$ cat config.mk
export PLATFORM = asap7
export DESIGN_NAME = vram_scanout_flat
export DESIGN_NICKNAME = d
export VERILOG_FILES = /design/src/rtl/vram_pkg.sv /design/src/rtl/vram_scanout_if.sv /design/src/rtl/vram_byte_fetch.sv /design/src/rtl/vram_scanout.sv /design/src/flat_wrapper.sv
export SDC_FILE = /design/constraint.sdc
export NUM_CORES = 1
export LEC_CHECK = 0
export ABC_AREA = 1
export BUFFER_PORTS_ARGS = -buffer_cell BUFx4_ASAP7_75t_R
export CAP_MARGIN = 25
export CORE_MARGIN = 1.5
export CORE_UTILIZATION = 50
export CORNER = WC
export DETAILED_ROUTE_END_ITERATION = 12
export GPL_TIMING_DRIVEN = 1
export PLACE_DENSITY_LB_ADDON = 0.15
export SLEW_MARGIN = 30
export SYNTH_ARGS = -nofsm -noshare
export SYNTH_HDL_FRONTEND = slang
export SYNTH_SLANG_ARGS = --single-unit
$ cat constraint.sdc
# times in ps, capacitances in fF
create_clock -name wb_clk_i -period 1290 [get_ports wb_clk_i]
set_input_delay 64.5 -clock wb_clk_i [delete_from_list [all_inputs] [get_ports wb_clk_i]]
set_output_delay 64.5 -clock wb_clk_i [all_outputs]
set_load 2 [all_outputs]
$ cat src/rtl/vram_pkg.sv
// Shared geometry, FSM state and output-beat types for the VRAM scan-out path.
package vram_pkg;

  localparam int unsigned COLS        = 128;
  localparam int unsigned ROWS        = 32;
  localparam int unsigned PAGES       = 4;
  localparam int unsigned ADR_W       = 12;
  localparam int unsigned X_LSB       = 5;
  localparam int unsigned Y_W         = 5;
  localparam int unsigned FETCH_CYC   = 10;
  localparam int unsigned FRAME_BYTES = 512;

  localparam int unsigned COL_W     = 7;
  localparam int unsigned PAGE_W    = 2;
  localparam int unsigned IDX_W     = COL_W + PAGE_W;
  localparam int unsigned ROW_LSB_W = Y_W - PAGE_W;
  localparam int unsigned PH_W      = 4;
  localparam int unsigned BYTE_W    = 8;

  typedef enum logic [1:0] {
    ST_IDLE,
    ST_FETCH,
    ST_HOLD,
    ST_DRAIN
  } scan_state_t;

  typedef struct packed {
    logic              first;
    logic              last;
    logic [BYTE_W-1:0] dat;
  } pix_beat_t;

endpackage

$ cat src/rtl/vram_scanout_if.sv
// Byte stream from the scan-out block to the display serializer.
interface vram_scanout_if;

  logic [7:0] m_dat_o;
  logic       m_valid_o;
  logic       m_ready_i;
  logic       m_first_o;
  logic       m_last_o;

  modport master (
    output m_dat_o,
    output m_valid_o,
    output m_first_o,
    output m_last_o,
    input  m_ready_i
  );

  modport slave (
    input  m_dat_o,
    input  m_valid_o,
    input  m_first_o,
    input  m_last_o,
    output m_ready_i
  );

endinterface

$ cat src/rtl/vram_byte_fetch.sv
// Fetches one page-format byte (8 vertical pixels of one column) from the
// VRAM pixel port in ten cycles, F0..F9.
module vram_byte_fetch
  import vram_pkg::*;
#(
  parameter bit INVERT = 1'b0
) (
  input  logic                wb_clk_i,
  input  logic                wb_rst_ni,
  input  logic                go_i,
  input  logic [COL_W-1:0]    col_i,
  input  logic [PAGE_W-1:0]   page_i,
  output logic [BYTE_W-1:0]   byte_c,
  output logic                byte_valid_c,
  output logic [ADR_W-1:0]    gb_adr_o,
  input  logic                gb_pix_i
);

  logic              active_q;
  logic [PH_W-1:0]   phase_q;
  logic [BYTE_W-1:0] sh_q;
  logic              pix_c;
  logic              capture_c;
  logic              step_row_c;

  assign pix_c        = gb_pix_i ^ INVERT;
  assign byte_valid_c = active_q && (phase_q == PH_W'(FETCH_CYC - 1));
  // Pixel pipeline is two deep: the bit for row k arrives at F(k+2).
  assign capture_c    = active_q && (phase_q >= PH_W'(2));
  assign step_row_c   = active_q && (phase_q >= PH_W'(1)) && (phase_q <= PH_W'(7));
  // In F9 the final bit is still on gb_pix_i; forward it so the byte can
  // leave on the same edge it completes.
  assign byte_c       = byte_valid_c ? {pix_c, sh_q[BYTE_W-1:1]} : sh_q;

  always_ff @(posedge wb_clk_i or negedge wb_rst_ni) begin
    if (!wb_rst_ni) begin
      active_q <= 1'b0;
      phase_q  <= '0;
      sh_q     <= '0;
      gb_adr_o <= '0;
    end else begin
      if (go_i) begin
        active_q                     <= 1'b1;
        phase_q                      <= '0;
        gb_adr_o[ADR_W-1:X_LSB]      <= col_i;
        gb_adr_o[X_LSB-1:ROW_LSB_W]  <= page_i;
        gb_adr_o[ROW_LSB_W-1:0]      <= '0;
      end else if (active_q) begin
        if (byte_valid_c) begin
          active_q <= 1'b0;
        end else begin
          phase_q <= phase_q + PH_W'(1);
        end
        if (step_row_c) begin
          gb_adr_o[ROW_LSB_W-1:0] <= phase_q[ROW_LSB_W-1:0];
        end
      end
      if (capture_c) begin
        sh_q <= {pix_c, sh_q[BYTE_W-1:1]};
      end
    end
  end

endmodule

$ cat src/rtl/vram_scanout.sv
// Scans the 128x32 1bpp framebuffer into 512 page-format bytes and streams
// them over a valid/ready byte port.
module vram_scanout
  import vram_pkg::*;
#(
  parameter bit INVERT     = 1'b0,
  parameter bit CONTINUOUS = 1'b0
) (
  input  logic              wb_clk_i,
  input  logic              wb_rst_ni,
  input  logic              start_i,
  output logic              busy_o,
  output logic              done_o,
  output logic [ADR_W-1:0]  gb_adr_o,
  input  logic              gb_pix_i,
  vram_scanout_if.master    m_if
);

  scan_state_t       state_q, state_n;
  logic [COL_W-1:0]  col_q;
  logic [PAGE_W-1:0] page_q;
  logic              cur_first_q, cur_last_q;
  pix_beat_t         out_q;
  logic              out_valid_q;
  logic              busy_q, done_q;

  logic              go_c, load_c, done_n, busy_n;
  logic              slot_free_c, xfer_c;
  logic [BYTE_W-1:0] byte_c;
  logic              byte_valid_c;

  vram_byte_fetch #(
    .INVERT(INVERT)
  ) u_fetch (
    .wb_clk_i    (wb_clk_i),
    .wb_rst_ni   (wb_rst_ni),
    .go_i        (go_c),
    .col_i       (col_q),
    .page_i      (page_q),
    .byte_c      (byte_c),
    .byte_valid_c(byte_valid_c),
    .gb_adr_o    (gb_adr_o),
    .gb_pix_i    (gb_pix_i)
  );

  assign xfer_c      = out_valid_q && m_if.m_ready_i;
  assign slot_free_c = !out_valid_q || m_if.m_ready_i;

  // Next state, fetch launch and output-slot load.
  always_comb begin
    state_n = state_q;
    go_c    = 1'b0;
    load_c  = 1'b0;
    done_n  = 1'b0;
    unique case (state_q)
      ST_IDLE: begin
        if (start_i) begin
          go_c    = 1'b1;
          state_n = ST_FETCH;
        end
      end
      ST_FETCH: begin
        if (byte_valid_c) begin
          if (slot_free_c) begin
            load_c = 1'b1;
            if (cur_last_q) state_n = ST_DRAIN;
            else            go_c    = 1'b1;
          end else begin
            state_n = ST_HOLD;
          end
        end
      end
      ST_HOLD: begin
        if (slot_free_c) begin
          load_c = 1'b1;
          if (cur_last_q) begin
            state_n = ST_DRAIN;
          end else begin
            go_c    = 1'b1;
            state_n = ST_FETCH;
          end
        end
      end
      ST_DRAIN: begin
        if (xfer_c) begin
          done_n = 1'b1;
          if (CONTINUOUS) begin
            go_c    = 1'b1;
            state_n = ST_FETCH;
          end else begin
            state_n = ST_IDLE;
          end
        end
      end
      default: state_n = ST_IDLE;
    endcase
    busy_n = (state_n != ST_IDLE) && !done_n;
  end

  always_ff @(posedge wb_clk_i or negedge wb_rst_ni) begin
    if (!wb_rst_ni) begin
      state_q <= ST_IDLE;
      busy_q  <= 1'b0;
      done_q  <= 1'b0;
    end else begin
      state_q <= state_n;
      busy_q  <= busy_n;
      done_q  <= done_n;
    end
  end

  // Scan counters point at the next byte to fetch; flags follow the fetch.
  always_ff @(posedge wb_clk_i or negedge wb_rst_ni) begin
    if (!wb_rst_ni) begin
      col_q       <= '0;
      page_q      <= '0;
      cur_first_q <= 1'b0;
      cur_last_q  <= 1'b0;
    end else if (go_c) begin
      col_q       <= col_q + COL_W'(1);
      if (col_q == COL_W'(COLS - 1)) begin
        page_q <= page_q + PAGE_W'(1);
      end
      cur_first_q <= ({page_q, col_q} == IDX_W'(0));
      cur_last_q  <= ({page_q, col_q} == IDX_W'(FRAME_BYTES - 1));
    end
  end

  // Output slot: payload only changes on load, flags clear when it empties.
  always_ff @(posedge wb_clk_i or negedge wb_rst_ni) begin
    if (!wb_rst_ni) begin
      out_q       <= '0;
      out_valid_q <= 1'b0;
    end else if (load_c) begin
      out_q.first <= cur_first_q;
      out_q.last  <= cur_last_q;
      out_q.dat   <= byte_c;
      out_valid_q <= 1'b1;
    end else if (xfer_c) begin
      out_q.first <= 1'b0;
      out_q.last  <= 1'b0;
      out_valid_q <= 1'b0;
    end
  end

  assign busy_o         = busy_q;
  assign done_o         = done_q;
  assign m_if.m_dat_o   = out_q.dat;
  assign m_if.m_first_o = out_q.first;
  assign m_if.m_last_o  = out_q.last;
  assign m_if.m_valid_o = out_valid_q;

endmodule

$ cat src/flat_wrapper.sv
// flat-port wrapper written by rule: the top's interface ports become plain ports
module vram_scanout_flat import vram_pkg::*;
#(
  parameter bit INVERT     = 1'b0,
  parameter bit CONTINUOUS = 1'b0
)
  (wb_clk_i, wb_rst_ni, start_i, busy_o, done_o, gb_adr_o, gb_pix_i, m_if_m_dat_o, m_if_m_valid_o, m_if_m_first_o, m_if_m_last_o, m_if_m_ready_i);
  vram_scanout_if m_if_i ();
  input  logic wb_clk_i;
  input  logic wb_rst_ni;
  input  logic start_i;
  output logic busy_o;
  output logic done_o;
  output logic [ADR_W-1:0] gb_adr_o;
  input  logic gb_pix_i;
  output wire logic [$bits(m_if_i.m_dat_o)-1:0] m_if_m_dat_o;
  output wire logic [$bits(m_if_i.m_valid_o)-1:0] m_if_m_valid_o;
  output wire logic [$bits(m_if_i.m_first_o)-1:0] m_if_m_first_o;
  output wire logic [$bits(m_if_i.m_last_o)-1:0] m_if_m_last_o;
  input wire logic [$bits(m_if_i.m_ready_i)-1:0] m_if_m_ready_i;
  assign m_if_m_dat_o = m_if_i.m_dat_o;
  assign m_if_m_valid_o = m_if_i.m_valid_o;
  assign m_if_m_first_o = m_if_i.m_first_o;
  assign m_if_m_last_o = m_if_i.m_last_o;
  assign m_if_i.m_ready_i = m_if_m_ready_i;
  vram_scanout #(.INVERT(INVERT), .CONTINUOUS(CONTINUOUS)) u_core (.wb_clk_i(wb_clk_i), .wb_rst_ni(wb_rst_ni), .start_i(start_i), .busy_o(busy_o), .done_o(done_o), .gb_adr_o(gb_adr_o), .gb_pix_i(gb_pix_i), .m_if(m_if_i));
endmodule
# ---- After elaboration in Yosys (flattened, before gate mapping)
# Cells that the tools add are included.
dict set report word_totals {
  reg_bits 51
  in_bits 5
  word_cells 79
}
dict set report classes {
  addsub 3
  magnitude_cmp 3
  n_eq_ne 7
  mux 32
  reduce_logical 18
}
# operator count
set op_table {}
lappend op_table {{2-bit 2-to-1 mux} 9}
lappend op_table {{1-bit 2-to-1 mux} 13}
lappend op_table {{4-bit 2-to-1 mux} 3}
lappend op_table {{9-bit == test (second input constant)} 1}
lappend op_table {{9-bit zero test} 1}
lappend op_table {{3-bit 2-to-1 mux} 3}
lappend op_table {{8-bit 2-to-1 mux} 1}
lappend op_table {{2-bit case mux with 4 select lines} 1}
lappend op_table {{2-bit nonzero test} 4}
lappend op_table {{7-bit by 1-bit adder with 7-bit output (second input constant)} 1}
lappend op_table {{7-bit == test (second input constant)} 1}
lappend op_table {{1-bit logical AND} 6}
lappend op_table {{2-bit AND reduction} 3}
lappend op_table {{4-bit by 1-bit adder with 4-bit output (second input constant)} 1}
lappend op_table {{2-bit == test (second input constant)} 2}
lappend op_table {{4-bit == test (second input constant)} 1}
lappend op_table {{4-bit by 1-bit >= comparator with 1-bit output (second input constant)} 1}
lappend op_table {{4-bit by 2-bit >= comparator with 1-bit output (second input constant)} 1}
lappend op_table {{4-bit by 3-bit <= comparator with 1-bit output (second input constant)} 1}
lappend op_table {{1-bit case mux with 3 select lines} 1}
lappend op_table {{2-bit by 1-bit adder with 2-bit output (second input constant)} 1}
lappend op_table {{2-bit by 1-bit == test with 1-bit output (second input constant)} 1}
lappend op_table {{1-bit zero test} 2}
lappend op_table {{2-bit zero test} 1}
lappend op_table {{other kinds (3)} 3}

# ---- Logic depth before layout (Yosys ltp)
dict set report logic_depth {
  word_depth 7
  depth_mapped 8
  ltp_nobuf 7
}

# ---- Hierarchy
# From an unflattened synthesis, not the netlist that was laid out.
dict set report hier_totals {
  hier_cells 292
  area_unflattened_um2 40.722
}
# module instances cells_each area_each_um2 seq_area_each_um2
set modules_own_cells {}
lappend modules_own_cells {vram_byte_fetch 1 149 20.616 9.477}
lappend modules_own_cells {vram_scanout 1 143 20.106 9.856}

# ---- Worst setup path after synthesis
# No wires, ideal clock.
dict set report synth_path {
  path_type {reg2reg}
  from {reg u_core.u_fetch.phase_q[2]}
  to {reg u_core.u_fetch.gb_adr_o[8]}
  setup_time_ps 33.5
  arrival_time_ps 389.1
  slack_ps 867.5
  path_stages_with_launch 7
  n_path_buf 0
  synth_period_minus_slack_ps 422.5
  cell_sequence {DFFASRHQNx1 NAND2x2 NOR3x2 AOI21x1 OAI21x1 NAND2x1 AND2x4}
}
dict set report synth_via {
  elab_chain_len 4
}
# item line
set synth_rtl {}
lappend synth_rtl {{start, declared} vram_byte_fetch.sv:20} ;# logic [PH_W-1:0] phase_q;
lappend synth_rtl {{start signal, assigned} vram_byte_fetch.sv:52} ;# phase_q <= phase_q + PH_W'(1);
lappend synth_rtl {{4-bit == test} vram_byte_fetch.sv:27} ;# assign byte_valid_c = active_q && (phase_q == PH_W'(FETCH_CYC - 1));
lappend synth_rtl {{1-bit logical AND} vram_byte_fetch.sv:27}
lappend synth_rtl {{1-bit 2-to-1 mux} vram_scanout.sv:63} ;# if (byte_valid_c) begin
lappend synth_rtl {{1-bit case mux with 3 select lines} vram_scanout.sv:55} ;# unique case (state_q)
lappend synth_rtl {{end signal, assigned by index} vram_byte_fetch.sv:45} ;# gb_adr_o[ADR_W-1:X_LSB] <= col_i;
lappend synth_rtl {{end signal, assigned by index} vram_byte_fetch.sv:46} ;# gb_adr_o[X_LSB-1:ROW_LSB_W] <= page_i;
lappend synth_rtl {{end signal, assigned by index} vram_byte_fetch.sv:55} ;# gb_adr_o[ROW_LSB_W-1:0] <= phase_q[ROW_LSB_W-1:0];
lappend synth_rtl {{end, declared} vram_byte_fetch.sv:15} ;# output logic [ADR_W-1:0] gb_adr_o,
# No other way between the ends.
# A chain may end at the register's enable or synchronous reset.

# ---- Worst setup path after layout
dict set report layout_path {
  from {reg u_core.u_fetch.phase_q[2]}
  to {reg u_core.col_q[5]}
}
dict set report layout_via {
  elab_chain_len 4
}
# item line
set layout_rtl {}
lappend layout_rtl {{4-bit == test} vram_byte_fetch.sv:27}
lappend layout_rtl {{1-bit logical AND} vram_byte_fetch.sv:27}
lappend layout_rtl {{1-bit 2-to-1 mux} vram_scanout.sv:63}
lappend layout_rtl {{1-bit case mux with 3 select lines} vram_scanout.sv:55}
lappend layout_rtl {{end signal, assigned} vram_scanout.sv:120} ;# col_q <= col_q + COL_W'(1);
lappend layout_rtl {{end, declared} vram_scanout.sv:20} ;# logic [COL_W-1:0] col_q;
# No other way between the ends.

==> impl_metrics.json <==
{
  "peakVddDrop_mv": 0.934,
  "maxSlewHeadroom_pct": 35.7,
  "critPathLaunchType": "register",
  "fin_crit_sh_pct": 40.1,
  "tightest_slew_ps": 206,
  "dp.cells": 416,
  "crit_path_end_kind": "register",
  "ios": 30,
  "drt_pass1_iterations": 2,
  "synth_adder_area_share_pct": 0,
  "crit_slowest_cell": "DFFASRHQNx1",
  "drtAntennaViolNets": 0,
  "synth_compound_area_share_pct": 15.9,
  "cts_root_buf": "BUFx2",
  "gp_congestion": 0.532,
  "io_buffers": 29,
  "holdWs_ps": 5.39,
  "grt_pass1_vias": 2340,
  "status": "completed",
  "p_leak_nw": 432,
  "pre_cts_ws_ps": 787,
  "drt_iter0_markers": 53,
  "power_density_nw_per_um2": 3870,
  "die-height_um": 11.9,
  "path_delay_family": "simple AND/OR/NAND/NOR gates",
  "netSwitchingPower_w": 0.0000710,
  "seq_power_share_pct": 40.1,
  "start_util_pct": 51.6,
  "setup_ws_ps": 772,
  "yosysSeqAreaShare_pct": 49.0,
  "ctsResizeCount": 0,
  "grt_pass1_wl_um": 1060,
  "setup_violations": 0,
  "numCtsBuffers": 5,
  "tns_ps": 0,
  "max_freq_mhz": 1930,
  "wl_um": 592,
  "fin_cells": 424,
  "crit_buf_inv": 1,
  "drive_gt1_share_pct": 20.8,
  "dp_hpwl_um": 428,
  "clk_latency_ps": 85,
  "dieArea_um2": 141,
  "grt_start_max_net_pins": 52,
  "fp-row-count": 32,
  "syn_inst": 282,
  "vias": 2408,
  "die_x_um": 11.9,
  "nets": 364,
  "final_design_area_no_fill_um2": 46.4,
  "grt_overflow": 0,
  "p_sw_share_pct": 39.5,
  "crit_arrival_ps": 573,
  "cp.required_ps": 1346,
  "cp_cell_sequence": "AND2x2 -> NAND3x2 -> OAI21x1 -> AOI21x1 -> BUFx3 -> NOR2x1 -> AOI21x1",
  "postCtsSetupBuffers": 0,
  "slew_violations": 0,
  "via_per_inst": 5.68,
  "synth_comb_area_leader": "simple AND/OR/NAND/NOR gates",
  "syn-cell-area_um2": 39.5,
  "globalRouteTotalUtil_pct": 5.64,
  "areaGrowthSynthToFinish_pct": 17.7,
  "nFillCells": 424,
  "diodes": 0,
  "core-area_um2": 76.5,
  "synthSimpleGateAreaFrac_pct": 25.1,
  "cts_hold_buffers": 0,
  "hold_viol_final": 0,
  "cp_max_fo": 33,
  "post_drt_wl_per_cell_um": 1.40,
  "htree_levels": 2,
  "post-route-min-period_ps": 518,
  "yosys.cell_types.count": 29,
  "crit_path_max_incr_delay_ps": 144,
  "crit_type": "reg -> reg",
  "final_cell_mix": "INVx1 (54), DFFASRHQNx1 (51), TIEHIx1 (51)",
  "skew_ps": 9.87,
  "ys_ff_latch": 51,
  "route.detailed.drc": 0,
  "clockPowerShare_pct": 10.5,
  "pwr-share-comb_pct": 49.4,
  "clkTransAtPathRegs_ps": 67,
  "final_common_cell": "INVx1",
  "cpMostUsedCell": "AOI21x1",
  "place_area_um2": 45.6,
  "max_cap_viol_count": 0,
  "rsz0062_at_grt": "false",
  "synth_area_per_cell_um2": 0.140,
  "synthXorXnorAreaFrac_pct": 0.813,
  "synth_warnings": 1,
  "cts_tree": "built",
  "clockBufferDepth": 2,
  "clock-sinks": 51,
  "p_int_w": 0.000108,
  "hold_class": "in -> async"
}
[cells by family after synthesis]
kind of cell	after synthesis
XOR/XNOR	2
AND/OR/NAND/NOR	98
other	1
flip-flops	51
AO/OA/AOI/OAI	61
buffers and inverters	69
[through the flow]
step	total power (W)	utilization (%)
global route	0.000188	60.7
global placement	0.000162	59.6
CTS	0.000181	60.7
floorplan	0.000145	-
detailed placement	0.000162	59.6
finish	0.000180	60.7
[registers in the layout (all words and copies together) (netlist names)]
signal                   cells
u_core.state_q               2
u_core.cur_first_q           1
u_core.m_if.m_last_o         1
u_core.m_if.m_dat_o          8
u_core.m_if.m_first_o        1
u_core.col_q                 7
u_core.done_o                1
u_core.cur_last_q            1
u_core.u_fetch.active_q      1
u_core.u_fetch.phase_q       4
u_core.u_fetch.sh_q          8
u_core.page_q                2
u_core.busy_o                1
u_core.u_fetch.gb_adr_o     12
u_core.m_if.m_valid_o        1
[synth_stat cells]
master       instances  area (µm²)
BUFx6f               2       0.292
NOR3x1               2       0.321
AND3x1               8       0.700
OR5x1                1       0.117
AND2x2               6       0.525
AOI21x1              6       0.700
NAND2x2              4       0.583
INVx3                2       0.146
NAND3x1              3       0.481
XOR2x2               2       0.321
NOR2x2               2       0.292
OAI22x1              2       0.292
TIEHIx1              1      0.0437
OA21x2              12        1.22
AO21x1              27        2.36
AND2x4               3       0.437
NAND2x1             30        2.62
AO21x2               1       0.102
OR3x1                2       0.175
NOR2x1              35        3.06
INVx1               54        2.36
BUFx3                3       0.262
INVx2                3       0.175
OAI21x1             12        1.40
NOR3x2               1       0.292
DFFASRHQNx1         51        19.3
AOI211x1             1       0.175
BUFx2                5       0.365
NAND3x2              1       0.292
[metal layers]
layer	up-vias	GRT usage, %	wire, µm
M7	-	0	0
M6	0	0	0
M5	0	1.30	13
M4	20	1.78	48
M3	102	11.5	294
M2	1326	12.9	235
M1	960	-	-
[final timing paths]
check                                                from  cells after the start                          end  slack [ps]
min in group wb_clk_i                            gb_pix_i                      2       u_core.u_fetch.sh_q[7]          14
worst min register to register         u_core.cur_first_q                      1        u_core.m_if.m_first_o          78
worst max register to register  u_core.u_fetch.phase_q[2]                      7              u_core.col_q[5]         772
worst min-delay path                            wb_rst_ni                      1  u_core.u_fetch.gb_adr_o[10]           5
max in group asynchronous                       wb_rst_ni                      1    u_core.u_fetch.phase_q[1]        1234
worst max-delay path            u_core.u_fetch.phase_q[2]                      7              u_core.col_q[5]         772
[power by group through the flow]
stage | Sequential (W) | Combinational (W) | Clock [W]
2_1_floorplan | 0.0000691 | 0.0000759 | 0
3_5_place_dp | 0.0000733 | 0.0000892 | 0
6_report | 0.0000721 | 0.0000888 | 0.0000188
4_1_cts | 0.0000723 | 0.0000897 | 0.0000192
5_1_grt | 0.0000735 | 0.0000943 | 0.0000203
3_3_place_gp | 0.0000730 | 0.0000887 | 0
[layout make-up]
| type | instances | area (µm²) | area share [%] |
|---|---|---|---|
| Sequential cell | 51 | 19.3 | 41.6 |
| Multi-Input combinational cell | 161 | 16.5 | 35.5 |
| Timing Repair Buffer | 30 | 3.05 | 6.56 |
| Inverter | 59 | 2.68 | 5.78 |
| Tie cell | 51 | 2.23 | 4.81 |
| Tap cell | 64 | 1.87 | 4.02 |
| Clock buffer | 8 | 0.787 | 1.70 |
No activity file was read; power rests on OpenSTA's default activity.
